## config.mk

```make
export PLATFORM = ihp-sg13g2
export DESIGN_NAME = hdlc_tx_framer_p
export DESIGN_NICKNAME = d
export VERILOG_FILES = /design/src/rtl/hdlc_tx_framer_p.sv
export SDC_FILE = /design/constraint.sdc
export NUM_CORES = 1
export LEC_CHECK = 0
export BUFFER_PORTS_ARGS = -buffer_cell sg13g2_buf_2
export CAP_MARGIN = 10
export CORE_MARGIN = 18
export CORE_UTILIZATION = 40
export DETAILED_ROUTE_END_ITERATION = 6
export GPL_ROUTABILITY_DRIVEN = 0
export HOLD_SLACK_MARGIN = 0.05
export PLACE_DENSITY = 0.67
export SLEW_MARGIN = 20
export SYNTH_ARGS = -nofsm -noshare
export SYNTH_HDL_FRONTEND = slang
export SYNTH_SLANG_ARGS = --single-unit
export TNS_END_PERCENT = 50
```

## constraint.sdc

```tcl
create_clock -name Clk -period 3.3 [get_ports Clk]
set_clock_uncertainty 0.2 [all_clocks]
set_input_delay 0.165 -clock Clk [delete_from_list [all_inputs] [get_ports Clk]]
set_output_delay 0.165 -clock Clk [all_outputs]
set_load 0.1 [all_outputs]
```

## src/rtl/hdlc_tx_framer_p.sv

```systemverilog
// HDLC transmit framer: byte buffer, opening flag, zero-bit-stuffed payload and FCS,
// closing flag, and a 0x7F abort sequence. FCS is CRC-16-CCITT or CRC-32, both reflected.
module hdlc_tx_framer_p #(
  parameter int unsigned BUF_DEPTH = 128,
  parameter int unsigned FCS_WIDTH = 16,
  localparam int unsigned CNT_W = $clog2(BUF_DEPTH) + 1
) (
  input  logic             Clk,
  input  logic             Rst,
  input  logic             TxEN,
  input  logic             Wr_Valid,
  input  logic [7:0]       Wr_Data,
  output logic             Wr_Ready,
  input  logic             Tx_Start,
  input  logic             Tx_AbortFrame,
  output logic             Tx,
  output logic             Tx_Busy,
  output logic             Tx_Done,
  output logic             Tx_Full,
  output logic             Tx_AbortedTrans,
  output logic [CNT_W-1:0] Tx_Count
);

  localparam int unsigned PTR_W = $clog2(BUF_DEPTH);
  localparam int unsigned BIT_W = 6;
  localparam logic [7:0] FLAG_BYTE  = 8'h7E;
  localparam logic [7:0] ABORT_BYTE = 8'h7F;
  localparam logic [31:0] POLY_32 = (FCS_WIDTH == 32) ? 32'hEDB8_8320 : 32'h0000_8408;
  localparam logic [FCS_WIDTH-1:0] POLY = POLY_32[FCS_WIDTH-1:0];
  localparam logic [BIT_W-1:0] FCS_LAST = BIT_W'(FCS_WIDTH - 1);
  localparam logic [BIT_W-1:0] FCS_END  = BIT_W'(FCS_WIDTH);
  localparam logic [CNT_W-1:0] CNT_FULL = CNT_W'(BUF_DEPTH);

  typedef enum logic [2:0] {
    S_IDLE,
    S_FLAG_O,
    S_DATA,
    S_FCS,
    S_FLAG_C,
    S_ABORT
  } state_t;

  state_t state_q, state_d;

  logic [7:0]           mem [BUF_DEPTH];
  logic [PTR_W-1:0]     wr_ptr_q, wr_ptr_d;
  logic [PTR_W-1:0]     rd_ptr_q, rd_ptr_d;
  logic [CNT_W-1:0]     count_d;
  logic [BIT_W-1:0]     bit_cnt_q, bit_cnt_d;
  logic [7:0]           byte_sr_q, byte_sr_d;
  logic [FCS_WIDTH-1:0] crc_q, crc_d;
  logic [FCS_WIDTH-1:0] fcs_sr_q, fcs_sr_d;
  logic [2:0]           ones_q, ones_d;
  logic                 tx_d, busy_d, done_d, full_d, ready_d, aborted_d;
  logic                 wr_fire, start_ok, abort_ok;

  // One reflected CRC step for a single payload bit.
  function automatic logic [FCS_WIDTH-1:0] crc_step(input logic [FCS_WIDTH-1:0] c,
                                                     input logic b);
    logic fb;
    fb = c[0] ^ b;
    crc_step = (c >> 1) ^ (fb ? POLY : '0);
  endfunction

  assign wr_fire  = Wr_Valid & Wr_Ready;
  assign start_ok = Tx_Start & ((Tx_Count != '0) | wr_fire);
  assign abort_ok = Tx_AbortFrame & (state_q != S_IDLE) & (state_q != S_ABORT);

  // State register.
  always_ff @(posedge Clk) begin
    if (Rst) state_q <= S_IDLE;
    else     state_q <= state_d;
  end

  // Next state, line bit, stuffing, CRC and buffer bookkeeping.
  always_comb begin
    state_d   = state_q;
    wr_ptr_d  = wr_ptr_q;
    rd_ptr_d  = rd_ptr_q;
    count_d   = Tx_Count;
    bit_cnt_d = bit_cnt_q;
    byte_sr_d = byte_sr_q;
    crc_d     = crc_q;
    fcs_sr_d  = fcs_sr_q;
    ones_d    = ones_q;
    tx_d      = Tx;
    aborted_d = Tx_AbortedTrans;

    if (wr_fire) begin
      wr_ptr_d = wr_ptr_q + PTR_W'(1);
      count_d  = Tx_Count + CNT_W'(1);
    end

    case (state_q)
      S_IDLE: begin
        if (TxEN) tx_d = 1'b1;
        if (start_ok) begin
          state_d   = S_FLAG_O;
          bit_cnt_d = '0;
          crc_d     = '1;
          ones_d    = '0;
          aborted_d = 1'b0;
        end
      end

      S_FLAG_O: begin
        if (TxEN) begin
          tx_d = FLAG_BYTE[bit_cnt_q[2:0]];
          if (bit_cnt_q[2:0] == 3'd7) begin
            state_d   = S_DATA;
            bit_cnt_d = '0;
            byte_sr_d = mem[rd_ptr_q];
            rd_ptr_d  = rd_ptr_q + PTR_W'(1);
            count_d   = Tx_Count - CNT_W'(1);
          end else begin
            bit_cnt_d = bit_cnt_q + BIT_W'(1);
          end
        end
      end

      S_DATA: begin
        if (TxEN) begin
          if (ones_q == 3'd5) begin
            tx_d   = 1'b0;
            ones_d = '0;
          end else begin
            tx_d      = byte_sr_q[0];
            byte_sr_d = {1'b0, byte_sr_q[7:1]};
            crc_d     = crc_step(crc_q, byte_sr_q[0]);
            ones_d    = byte_sr_q[0] ? ones_q + 3'd1 : 3'd0;
            if (bit_cnt_q[2:0] == 3'd7) begin
              bit_cnt_d = '0;
              if (Tx_Count != '0) begin
                byte_sr_d = mem[rd_ptr_q];
                rd_ptr_d  = rd_ptr_q + PTR_W'(1);
                count_d   = Tx_Count - CNT_W'(1);
              end else begin
                state_d  = S_FCS;
                fcs_sr_d = ~crc_d;
              end
            end else begin
              bit_cnt_d = bit_cnt_q + BIT_W'(1);
            end
          end
        end
      end

      S_FCS: begin
        if (TxEN) begin
          if (ones_q == 3'd5) begin
            // A stuffed zero may still be owed after the final FCS bit.
            tx_d   = 1'b0;
            ones_d = '0;
            if (bit_cnt_q == FCS_END) begin
              state_d   = S_FLAG_C;
              bit_cnt_d = '0;
            end
          end else begin
            tx_d      = fcs_sr_q[0];
            fcs_sr_d  = fcs_sr_q >> 1;
            ones_d    = fcs_sr_q[0] ? ones_q + 3'd1 : 3'd0;
            bit_cnt_d = bit_cnt_q + BIT_W'(1);
            if ((bit_cnt_q == FCS_LAST) && !(fcs_sr_q[0] && (ones_q == 3'd4))) begin
              state_d   = S_FLAG_C;
              bit_cnt_d = '0;
            end
          end
        end
      end

      S_FLAG_C: begin
        if (TxEN) begin
          tx_d   = FLAG_BYTE[bit_cnt_q[2:0]];
          ones_d = '0;
          if (bit_cnt_q[2:0] == 3'd7) begin
            state_d   = S_IDLE;
            bit_cnt_d = '0;
          end else begin
            bit_cnt_d = bit_cnt_q + BIT_W'(1);
          end
        end
      end

      S_ABORT: begin
        if (TxEN) begin
          tx_d = ABORT_BYTE[bit_cnt_q[2:0]];
          if (bit_cnt_q[2:0] == 3'd7) begin
            state_d   = S_IDLE;
            bit_cnt_d = '0;
          end else begin
            bit_cnt_d = bit_cnt_q + BIT_W'(1);
          end
        end
      end

      default: ;
    endcase

    // Abort wins over everything else; the bit already on the line completes first.
    if (abort_ok) begin
      state_d   = S_ABORT;
      count_d   = '0;
      rd_ptr_d  = wr_ptr_q;
      ones_d    = '0;
      aborted_d = 1'b1;
      byte_sr_d = byte_sr_q;
      crc_d     = crc_q;
      fcs_sr_d  = fcs_sr_q;
      if (TxEN) begin
        tx_d      = ABORT_BYTE[0];
        bit_cnt_d = BIT_W'(1);
      end else begin
        tx_d      = Tx;
        bit_cnt_d = '0;
      end
    end

    busy_d  = (state_d != S_IDLE);
    full_d  = (count_d == CNT_FULL);
    done_d  = (state_d == S_IDLE) && (count_d == '0);
    ready_d = !busy_d && !full_d;
  end

  // Datapath and registered status outputs.
  always_ff @(posedge Clk) begin
    if (Rst) begin
      wr_ptr_q        <= '0;
      rd_ptr_q        <= '0;
      bit_cnt_q       <= '0;
      byte_sr_q       <= '0;
      crc_q           <= '1;
      fcs_sr_q        <= '0;
      ones_q          <= '0;
      Tx              <= 1'b1;
      Tx_Busy         <= 1'b0;
      Tx_Done         <= 1'b1;
      Tx_Full         <= 1'b0;
      Tx_AbortedTrans <= 1'b0;
      Tx_Count        <= '0;
      Wr_Ready        <= 1'b1;
    end else begin
      wr_ptr_q        <= wr_ptr_d;
      rd_ptr_q        <= rd_ptr_d;
      bit_cnt_q       <= bit_cnt_d;
      byte_sr_q       <= byte_sr_d;
      crc_q           <= crc_d;
      fcs_sr_q        <= fcs_sr_d;
      ones_q          <= ones_d;
      Tx              <= tx_d;
      Tx_Busy         <= busy_d;
      Tx_Done         <= done_d;
      Tx_Full         <= full_d;
      Tx_AbortedTrans <= aborted_d;
      Tx_Count        <= count_d;
      Wr_Ready        <= ready_d;
    end
  end

  // Payload storage; emptiness is tracked by the pointers, so no reset is needed.
  always_ff @(posedge Clk) begin
    if (!Rst && wr_fire) mem[wr_ptr_q] <= Wr_Data;
  end

endmodule

```

==> results of run 1 <==
-- Yosys cell counts (all sizes together) --
cell / number / share of area
a22oi: 53 / 0.0059
a21oi: 96 / 0.0091
nand2: 213 / 0.016
xnor2: 11 / 0.0017
and4: 2 / 0.00030
a21o: 15 / 0.0020
nand4: 25 / 0.0028
o21ai: 99 / 0.0093
xor2: 6 / 0.00090
a221oi: 25 / 0.0038
buf: 480 / 0.046
mux2: 1068 / 0.20
nor4: 16 / 0.0021
tiehi: 1 / 0.000075
and2: 24 / 0.0023
or2: 13 / 0.0012
inv: 25 / 0.0014
nand2b: 45 / 0.0043
nor3: 43 / 0.0041
or4: 4 / 0.00060
nand3: 54 / 0.0051
and3: 7 / 0.00092
nor2b: 29 / 0.0028
nor2: 105 / 0.0080
nand3b: 23 / 0.0030
mux4: 259 / 0.10
or3: 3 / 0.00039
dfrbpq: 1113 / 0.56
-- registers in the layout, summed over array words and instances, names as in the netlist, named ones only --
register         count
Tx_AbortedTrans      1
Tx                   1
ones_q               3
wr_ptr_q             7
Tx_Busy              1
Wr_Ready             1
crc_q               16
state_q              3
fcs_sr_q            16
bit_cnt_q            6
Tx_Count             8
mem               1024
Tx_Full              1
rd_ptr_q             7
Tx_Done              1
byte_sr_q            8
-- metrics by stage --
stage | cells | cell area, sq um | util | power, mW
6_report | 5166 | 113000 | 0.473 | 34.3
5_1_grt | 5166 | 113000 | 0.473 | 35.0
4_1_cts | 5166 | 113000 | 0.473 | 34.3
3_5_place_dp | 4947 | 104000 | 0.433 | 21.2
3_3_place_gp | 4947 | 104000 | 0.433 | 21.2
2_1_floorplan | 4969 | 105000 | - | 20.7
-- worst max-delay path: stages, from the launching register on --
cell and delay (ps):
dfrbpq_1 400, buf_8 190, buf_1 210, buf_1 290, buf_1 250, mux4_1 160, mux4_1 290, nand2b_1 120
nand4_1 230, a21oi_1 120
-- report_power, final --
part / internal, mW / switching (mW)
Combinational: 1.24 / 1.24
Clock: 8.90 / 4.29
Sequential: 18.5 / 0.0895
Total: 28.7 / 5.62
-- final timing paths --
| check | start | endpoint | slack, ps |
|---|---|---|---|
| min reg2reg | byte_sr_q[3]$_SDFFE_PP0P_ | byte_sr_q[3]$_SDFFE_PP0P_ | 90 |
| max | register | byte_sr_q[0]$_SDFFE_PP0P_ | 700 |
| max reg2reg | register | byte_sr_q[0]$_SDFFE_PP0P_ | 700 |
| min | byte_sr_q[3]$_SDFFE_PP0P_ | byte_sr_q[3]$_SDFFE_PP0P_ | 90 |
-- final cells by class --
type                    instances  area share
flip-flops and latches       1113       0.481
repair buffers                474      0.0336
clock inverters                 1   0.0000480
multi-input cells            2238       0.332
clock buffers                 202      0.0809
tie cells                    1113      0.0713
inverters                      25     0.00120
-- kinds of logic after synthesis --
logic type	Yosys count	synth area share
AO/OA/AOI/OAI	288	0.0301
XOR/XNOR	17	0.00255
buffers and inverters	505	0.0476
flip-flops	1113	0.564
multiplexers	1327	0.302
other	1	0.0000750
AND/OR/NAND/NOR	606	0.0539
-- layer usage --
metal / vias to the layer above / GRT usage / share of wire
Metal3: 617 / 0.154 / 0.47
Metal5: - / 0 / 0.0010
Metal1: 16561 / - / -
Metal2: 15385 / 0.207 / 0.50
Metal4: 26 / 0.00225 / 0.027
-- timing repair --
action | in CTS | in global routing
gates resized for setup | 0 | 0
setup endpoints to repair | 0 | 0
endpoints found under the hold margin | 255 | 0
hold buffers | 16 | 0
==> results by group, run 1 <==
Outcome
  • Status: finished with violations
  • Violated checks: fanout limit

Clock network
  • Max clock buf depth: 4
  • CTS tree: done
  • Setup bufs post-CTS: 0
  • CTS clk-pin slew, worst paths: 30 ps
  • Clk sink count: 1113
  • Root Buffer: buf_16
  • Clock buffer count from CTS: 189
  • Worst-skew pair later-pin latency: 410 ps
  • H-Tree Depth: 5

Global route
  • First-pass GRT wire length: 285 mm
  • Global-route usage over all layers: 0.0897
  • Number of global-route vias before repair: 34692
  • GRT Residual Overflow: 0
  • Initial antenna violation count: 0
  • Largest net degree at the start of global routing: 17

Die
  • Tapcell Cnt: 0
  • Die boundary height: 528 um
  • Die area: 279000 sq um
  • Core ar.: 240000 sq um
  • Initial Util: 0.404
  • Row cnt: 129
  • Die width: roughly 530 um
  • # IOs: 28

STA
  • Minimum clock period after layout: 2600 ps
  • Period utilization: 0.787
  • Fmax achieved: 385 MHz
  • Max-fanout violation count: 1
  • Final Setup Violations: 0
  • Unrepaired setup endpoints after global routing: no
  • Slew Viols, Final: 0
  • Hold WS: about 86 ps
  • Final hold violation count: 0
  • Worst Max-Slew Pin Slew: 710 ps
  • Rel. slew slack: 0.717
  • Worst setup margin: between 700 and 800 ps
  • Setup TNS: 0 ps

Placement
  • HPWL Detailed: 147 mm
  • Dpl ws: 704 ps
  • Port buffer count: 27

Power and ir drop
  • PwrDens: a little over 300 nW/um^2
  • Leak pwr: 8660 nW
  • Max VDD drop: 20.6 mV

Cells and area
  • Highest-count cells in the layout ignoring fill and taps: 1113 x dfrbpq_1, 1113 x tiehi, 1068 x mux2_1
  • Final nets: 5168
  • Diodes inserted: 0
  • FILL cells: ~13000
  • Storage element area: 54500 sq um
  • Share of cells above drive strength 1: 0.0575
  • Multi-input gate area: between 30000 and 40000 sq um
  • Area Growth Syn to Fin: 17.1%

Detailed routing
  • Routed wl Metal3: 93.0 mm
  • DRC errors left: 0
  • Total wire length: 198 mm
  • Metal2 wire length: between 90 and 100 mm
  • Antenna Nets Post-Route: 0
  • TritonRoute pass-1 iters: 5
  • Metal4 WL: 5.41 mm
  • DR WL/cell: roughly 38 um
  • Vias per inst: 6.31
  • DR iter-0 viols: between 1500 and 2000
  • Vias after detailed routing: 32589

Worst hold path
  • HP Class: register to register
  • WHS Path Cells: 2

Logic synthesis
  • Synth Register Bits: 1113
  • Synth Area per Inst: 25.1 sq um
  • Mapped cell area: ~97000 sq um
  • Yosys warning total: 1
  • Seq/Total Area, Yosys: 0.564
  • Cell count after synthesis: 3857
  • Yosys cell types: 39

Worst setup path
  • CP endpoint kind: register
  • Cells on worst reg2reg path: 9
  • Kind of critical path: register to register
  • Max Fanout on Critical Path: 8
  • Worst Path Required: 3390 ps
  • CP Launch Type: register
  • Worst Path Arrival: 2680 ps

Run
  • Max_cap viols: 0
Note: power is estimated with default switching activity, not from simulation.
==> run 2, diff against run 1 <==
--- a/config.mk
+++ b/config.mk
@@ -5,6 +5,7 @@
 export SDC_FILE = /design/constraint.sdc
 export NUM_CORES = 1
 export LEC_CHECK = 0
+export ABC_AREA = 1
 export BUFFER_PORTS_ARGS = -buffer_cell sg13g2_buf_2
 export CAP_MARGIN = 10
 export CORE_MARGIN = 18
@@ -12,7 +13,7 @@
 export DETAILED_ROUTE_END_ITERATION = 6
 export GPL_ROUTABILITY_DRIVEN = 0
 export HOLD_SLACK_MARGIN = 0.05
-export PLACE_DENSITY = 0.67
+export PLACE_DENSITY = 0.66
 export SLEW_MARGIN = 20
 export SYNTH_ARGS = -nofsm -noshare
 export SYNTH_HDL_FRONTEND = slang
==> constraint.sdc (replaced) <==
create_clock -name Clk -period 2.6 [get_ports Clk]
set_clock_uncertainty 0.2 [all_clocks]
set_input_delay 0.13 -clock Clk [delete_from_list [all_inputs] [get_ports Clk]]
set_output_delay 0.13 -clock Clk [all_outputs]
set_load 0.1 [all_outputs]
==> run 2 against run 1 <==
Effect of this change: the run still ends with fanout limit unresolved; largest cell class unchanged; power rose by 24%; largest power group unchanged; die area rose by 4.4%; clock power rose by 27%.
==> results by group, run 2 <==
Outcome
  • Status: finished with violations
  • Violated checks: fanout limit

Global route
  • GRT Residual Overflow: 0 (unchanged)
  • Initial antenna violation count: 2 (+2)
  • First-pass GRT wire length: 342 mm (+20%)
  • Largest net degree at the start of global routing: 17 (unchanged)
  • Number of global-route vias before repair: 47887 (+38%)
  • Global-route usage over all layers: 0.0988 (+0.00911)

Die
  • Initial Util: 0.404 (about the same)
  • Die boundary height: 539 um (+2.2%)
  • Die width: 539 um (+2.2%)
  • Tapcell Cnt: 0 (unchanged)
  • Row cnt: 132 (+2.3%)
  • # IOs: 28 (unchanged)
  • Die area: 291000 sq um (+4.4%)
  • Core ar.: 251000 sq um (+4.7%)

STA
  • Rel. slew slack: 0.788 (+0.0706)
  • Setup TNS: 0 ps (unchanged)
  • Worst Max-Slew Pin Slew: 533 ps (-177 ps)
  • Minimum clock period after layout: 2320 ps (-279 ps)
  • Final hold violation count: 0 (unchanged)
  • Unrepaired setup endpoints after global routing: no
  • Slew Viols, Final: 0 (unchanged)
  • Fmax achieved: 431 MHz (+12%)
  • Period utilization: 0.892 (+0.105)
  • Final Setup Violations: 0 (unchanged)
  • Max-fanout violation count: 1 (unchanged)

Power and ir drop
  • PwrDens: 354 nW/um^2 (+17%)
  • Max VDD drop: 16.9 mV (-18%)
  • Leak pwr: 8750 nW (+1.1%)

Clock network
  • CTS tree: done
  • CTS clk-pin slew, worst paths: 20 ps (about the same)
  • Worst-skew pair later-pin latency: 430 ps (+20 ps)
  • Root Buffer: buf_16
  • Setup bufs post-CTS: 0 (unchanged)
  • Post_cts resized: 0 (unchanged)
  • H-Tree Depth: 5 (unchanged)
  • Max clock buf depth: 4 (unchanged)
  • Clk sink count: 1113 (unchanged)
  • Clock buffer count from CTS: 189 (unchanged)

Cells and area
  • Design area: 120000 sq um (+6.1%)
  • Highest-count cells in the layout ignoring fill and taps: 1599 x nand2_1, 1200 x o21ai_1, 1113 x dfrbpq_1, 1113 x tiehi, 774 x buf_1
  • Max FFs per register: 1024 (unchanged)
  • Most common cell after layout, fill and taps aside: nand2_1
  • Top reg by flops: mem
  • Storage element area: 54500 sq um (unchanged)
  • Regs by FF count: mem (1024), crc_q (16), fcs_sr_q (16)
  • Share of cells above drive strength 1: 0.0489 (-0.00862)
  • FILL cells: 14739 (+14%)
  • Multi-input gate area: 39000 sq um (+3.7%)
  • Final nets: 8310 (+61%)
  • Area Growth Syn to Fin: 18.7%

Detailed routing
  • Antenna Nets Post-Route: 0 (unchanged)
  • DRC errors left: 0 (unchanged)
  • DR WL/cell: 27.4 um (-29%)
  • Total wire length: 227 mm (+15%)
  • TritonRoute pass-1 iters: 5 (unchanged)
  • Vias after detailed routing: 48433 (+49%)
  • Vias per inst: 5.83 (-7.6%)
  • DR iter-0 viols: 2837 (+67%)

Logic synthesis
  • Seq/Total Area, Yosys: 0.538 (-0.0255)
  • Synth top area share: 0.538 (-0.0255)
  • Synth Register Bits: 1113 (unchanged)
  • Synth area leader: dfrbpq_1
  • Post-synth top cells: 1599 x nand2_1, 1200 x o21ai_1, 1113 x dfrbpq_1
  • Yosys cell types: 32 (-18%)
  • Mapped cell area: 101000 sq um (+4.7%)
  • Main synth FF type: dfrbpq_1
  • Synth Area per Inst: 15.0 sq um (-40%)
  • Most frequent cell after synthesis: nand2_1
  • Yosys warning total: 1 (unchanged)
  • Cell count after synthesis: 6739 (+75%)
  • Main area contributors after synthesis: dfrbpq_1 54%, nand2_1 11%, o21ai_1 11%, nand3_1 5.5%, buf_2 2.7%

Worst setup path
  • Max incr delay on CP: 280 ps (-120 ps)
  • CP endpoint kind: register
  • Critical path, cell by cell: buf_8 -> buf_1 -> buf_1 -> buf_1 -> a21oi_1 -> o21ai_1 -> nand3_1 -> nand3_1 -> nand3_1 -> nand3_1 -> nand2_1 -> nand2_1 -> nand2_1 -> nand2_1 -> a21oi_1
  • Max Fanout on Critical Path: 8 (unchanged)
  • Buf+Inv Stages, Crit Path: 4 (unchanged)
  • R2R setup slack: 280 ps (-420 ps)
  • CP Launch Type: register
  • Slowest-stage cell, CP: dfrbpq_1
  • Kind of critical path: register to register
  • Worst Path Required: 2700 ps (-690 ps)
  • Worst Path Arrival: 2420 ps (-260 ps)
  • Top delay family on crit path: buffers and inverters
  • RR Endpoint: byte_sr_q[5]$_SDFFE_PP0P_
  • Cells on worst reg2reg path: 15 (+6)

Placement
  • Port buffer count: 27 (unchanged)
  • HPWL Detailed: 172 mm (+18%)
  • Post-DP Area: 111000 sq um (+6.6%)

Worst hold path
  • Hold path start: mem[88][0]$_DFFE_PP_
  • WHS Path Cells: 2 (unchanged)
  • HP Class: register to register
  • Worst hold endpoint: mem[88][0]$_DFFE_PP_

Run
  • Max_cap viols: 0 (unchanged)
## run 2: cell types whose count changed in the layout (fill, tap and decap cells not counted), moves of 43 or more
cell and delta:
nand3b_1 +104, mux2_1 -1068, nand2_1 +1388, nor2_1 +215, a22oi_1 -43, inv_1 +295, nand2b_1 +262, o21ai_1 +1101
a21oi_1 +192, nand3_1 +565, buf_1 +396, mux4_1 -259
## run 2: cell type report
cell class	instances	share of cell area
diodes	1	0.0000453
clock buffers	202	0.0762
clock inverters	1	0.0000453
inverters	332	0.0155
multi-input cells	4611	0.325
flip-flops and latches	1113	0.453
tie cells	1113	0.0672
repair buffers	936	0.0630
## run 2: layer usage
metal,global-route usage,part of all wire,wire length [um],vias up
Metal1,-,-,-,24865
Metal2,0.233,0.50,113000,22305
Metal3,0.166,0.46,104000,1249
Metal4,0.00278,0.045,10300,14
Metal5,0,0.00018,40,-
## run 2: stage by stage
stage	cells	setup slack (ps)	power [mW]	utilization	hold slack, ps
3_3_place_gp	8088	364	25.8	0.441	74.7
3_5_place_dp	8088	336	25.9	0.441	78.8
2_1_floorplan	7851	625	25.2	-	50.6
6_report	8309	281	42.6	0.479	84.5
5_1_grt	8309	121	43.6	0.479	96.1
4_1_cts	8308	327	42.6	0.479	69.6
## run 2: worst max path at each step
| stage | to | slack (ps) | depth (start not counted) |
|---|---|---|---|
| floorplan | register | 630 | 18 |
| global placement | byte_sr_q[2]$_SDFFE_PP0P_ | 360 | 13 |
| detailed placement | byte_sr_q[2]$_SDFFE_PP0P_ | 340 | 13 |
| CTS | byte_sr_q[2]$_SDFFE_PP0P_ | 330 | 13 |
| global route | byte_sr_q[2]$_SDFFE_PP0P_ | 120 | 13 |
| finish | byte_sr_q[5]$_SDFFE_PP0P_ | 280 | 15 |
## run 2: cell families after synthesis
kind of cell | Yosys count | synth area share
other cells | 1 | 0.0000716
compound gates | 1502 | 0.135
xor+xnor | 10 | 0.00143
simple gates | 3099 | 0.249
buf+inv | 1014 | 0.0768
flops | 1113 | 0.538
## run 2: worst reg2reg max path: cells and delay by family, from the launching register on
family	cells	stage delay, ps
and+or+nand+nor	8	750
AOI/OAI and AO/OA	3	170
buffers and inverters	4	780
DFF	1	280
## run 2: repair_timing
action                                 in CTS  in global routing
hold buffers                               17                  0
setup endpoints to repair                   0                  0
endpoints found under the hold margin     125                  0
## run 2: report_power, final
part	switching (mW)	internal [mW]
Clock	5.50	11.3
Combinational	1.60	0.648
Sequential	0.102	23.4
==> run 3, diff against run 2 <==
--- a/config.mk
+++ b/config.mk
@@ -5,7 +5,7 @@
 export SDC_FILE = /design/constraint.sdc
 export NUM_CORES = 1
 export LEC_CHECK = 0
-export ABC_AREA = 1
+export ABC_AREA = 0
 export BUFFER_PORTS_ARGS = -buffer_cell sg13g2_buf_2
 export CAP_MARGIN = 10
 export CORE_MARGIN = 18
@@ -13,7 +13,8 @@
 export DETAILED_ROUTE_END_ITERATION = 6
 export GPL_ROUTABILITY_DRIVEN = 0
 export HOLD_SLACK_MARGIN = 0.05
-export PLACE_DENSITY = 0.66
+export PLACE_DENSITY = 0.67
+export SETUP_SLACK_MARGIN = 0.05
 export SLEW_MARGIN = 20
 export SYNTH_ARGS = -nofsm -noshare
 export SYNTH_HDL_FRONTEND = slang
==> run 3 against run 2 <==
Effect of this change: critical path depth down 8; the run still ends with fanout limit unresolved; clock-buffer cell count unchanged; hold slack gained 7.3 ps; largest power group unchanged; cell count decreased by 36%; critical endpoint is now mem[13][3]$_DFFE_PP_; global-route usage is 0.78 points lower.
==> results by group, run 3 (synthesis gave the netlist of run 1 again) <==
Cells and area
  • Regs by FF count: mem (1024), crc_q (16), fcs_sr_q (16)
  • Diodes inserted: 0 (-1)
  • Multi-input gate area: 37600 sq um (-3.6%)
  • Storage element area: 54500 sq um (unchanged)
  • Design area: 115000 sq um (-4.7%)
  • Final nets: 5284 (-36%)
  • Top reg by flops: mem
  • FILL cells: 12875 (-13%)
  • Final core utilization: 0.478 (-0.00113)
  • Max FFs per register: 1024 (unchanged)
  • Area Growth Syn to Fin: 18.4%
  • Share of cells above drive strength 1: 0.0676 (+0.0187)
  • Highest-count cells in the layout ignoring fill and taps: 1113 x dfrbpq_1, 1113 x tiehi, 1068 x mux2_1

Worst setup path
  • CP endpoint kind: register
  • Top delay family on crit path: simple AND/OR/NAND/NOR gates
  • Slowest-stage cell, CP: nand2_1
  • WP depth: 7 (-8)
  • Max incr delay on CP: 560 ps (+280 ps)
  • Max Fanout on Critical Path: 8 (unchanged)
  • Critical path, cell by cell: nand2_1 -> nor2_1 -> nand2_1 -> nor2b_1 -> buf_1 -> nand2_1 -> mux2_1
  • Worst Path Arrival: 2440 ps (+20 ps)
  • Worst Path Required: 2690 ps (about the same)
  • Kind of critical path: register to register
  • Cell mode on critical path: nand2_1
  • R2R setup slack: 250 ps (-30 ps)
  • CP Launch Type: register
  • Buf+Inv Stages, Crit Path: 1 (-3)
  • Cells on worst reg2reg path: 7 (-8)

Detailed routing
  • DRC errors left: 0 (unchanged)
  • TritonRoute pass-1 iters: 5 (unchanged)
  • Total wire length: 200 mm (-12%)
  • Routed wl Metal3: 93.3 mm (-10%)
  • Metal2 wire length: 100 mm (-11%)
  • Vias per inst: 6.28 (+7.7%)
  • DR iter-0 viols: 1894 (-33%)
  • Vias after detailed routing: 33161 (-32%)
  • DR WL/cell: 38.0 um (+39%)
  • Antenna Nets Post-Route: 0 (unchanged)
  • Metal4 WL: 6.92 mm (-33%)

Global route
  • Largest net degree at the start of global routing: 17 (unchanged)
  • First-pass GRT wire length: 290 mm (-15%)
  • Number of global-route vias before repair: 35364 (-26%)
  • GRT Residual Overflow: 0 (unchanged)
  • Initial antenna violation count: 2 (unchanged)
  • Global-route usage over all layers: 0.0911 (-0.00775)

Clock network
  • Max clock buf depth: 4 (unchanged)
  • Root Buffer: buf_16
  • Setup bufs post-CTS: 0 (unchanged)
  • Hold Buf Count CTS: 16 (-1)
  • CTS tree: done
  • Clock buffer count from CTS: 189 (unchanged)
  • Clk sink count: 1113 (unchanged)
  • Worst-skew pair later-pin latency: 420 ps (about the same)
  • CTS clk-pin slew, worst paths: 30 ps (about the same)
  • Post_cts resized: 0 (unchanged)
  • H-Tree Depth: 5 (unchanged)

Die
  • Tapcell Cnt: 0 (unchanged)
  • Die width: 528 um (-2.1%)
  • Initial Util: 0.404 (about the same)
  • # IOs: 28 (unchanged)
  • Die boundary height: 528 um (-2.1%)
  • Core ar.: 240000 sq um (-4.5%)
  • Row cnt: 129 (-2.3%)
  • Die area: 279000 sq um (-4.2%)

STA
  • Slew Viols, Final: 0 (unchanged)
  • Final Setup Violations: 0 (unchanged)
  • Setup TNS: 0 ps (unchanged)
  • Fmax achieved: 426 MHz (-1.3%)
  • Rel. slew slack: 0.764 (-0.0239)
  • Minimum clock period after layout: 2350 ps (+29.9 ps)
  • Max-fanout violation count: 1 (unchanged)
  • Period utilization: 0.903 (+0.0115)
  • Worst Max-Slew Pin Slew: 593 ps (+60.0 ps)
  • Unrepaired setup endpoints after global routing: no
  • Final hold violation count: 0 (unchanged)

Worst hold path
  • HP Class: register to register
  • WHS Path Cells: 2 (unchanged)

Placement
  • Post-DP Area: 105000 sq um (-5.1%)
  • HPWL Detailed: 150 mm (-13%)
  • Port buffer count: 27 (unchanged)

Outcome
  • Status: finished with violations
  • Violated checks: fanout limit

Run
  • Max_cap viols: 0 (unchanged)

Power and ir drop
  • Leak pwr: 8600 nW (-1.7%)
  • PwrDens: 381 nW/um^2 (+7.5%)
  • Max VDD drop: 15.1 mV (-11%)
-- run 3: metrics by stage --
step,hold slack (ps),worst slack [ps],total power [mW],std cells
2_1_floorplan,61.9,619,26.2,4969
3_3_place_gp,84.9,234,26.9,5063
3_5_place_dp,79.6,294,26.9,5063
4_1_cts,70.3,265,43.6,5282
5_1_grt,91.2,89.0,44.5,5282
6_report,91.8,251,43.6,5282
-- run 3: path summary, 6_finish.rpt --
check,from,endpoint
worst max-delay path,Wr_Ready$_SDFF_PP1_,mem[13][3]$_DFFE_PP_
worst min register to register,byte_sr_q[3]$_SDFFE_PP0P_,byte_sr_q[3]$_SDFFE_PP0P_
worst min-delay path,byte_sr_q[3]$_SDFFE_PP0P_,byte_sr_q[3]$_SDFFE_PP0P_
worst max register to register,Wr_Ready$_SDFF_PP1_,mem[13][3]$_DFFE_PP_
-- run 3: area by class of cell --
cell class,instances,share of cell area
sequential,1113,0.476
clock inverter,1,0.0000475
tie,1113,0.0705
multi-input combinational,2238,0.328
clock buffer,202,0.0800
inverter,25,0.00119
timing repair buffer,590,0.0439
-- run 3: power breakdown --
group	switching [mW]	total (mW)	internal, mW
registers	0.119	23.6	23.5
logic	1.59	3.21	1.62
clock network	5.46	16.8	11.3
-- run 3: per-layer routing --
layer   track usage  part of all wire
Metal2        0.210              0.50
Metal3        0.155              0.47
Metal4      0.00369             0.035
Metal5     0.000277            0.0012
-- run 3: worst register-to-register path, stage delays in order, from the launching register on --
cell	delay, ps
dfrbpq_1	200
nand2_1	230
nor2_1	170
nand2_1	130
nor2b_1	150
buf_1	360
nand2_1	560
mux2_1	230
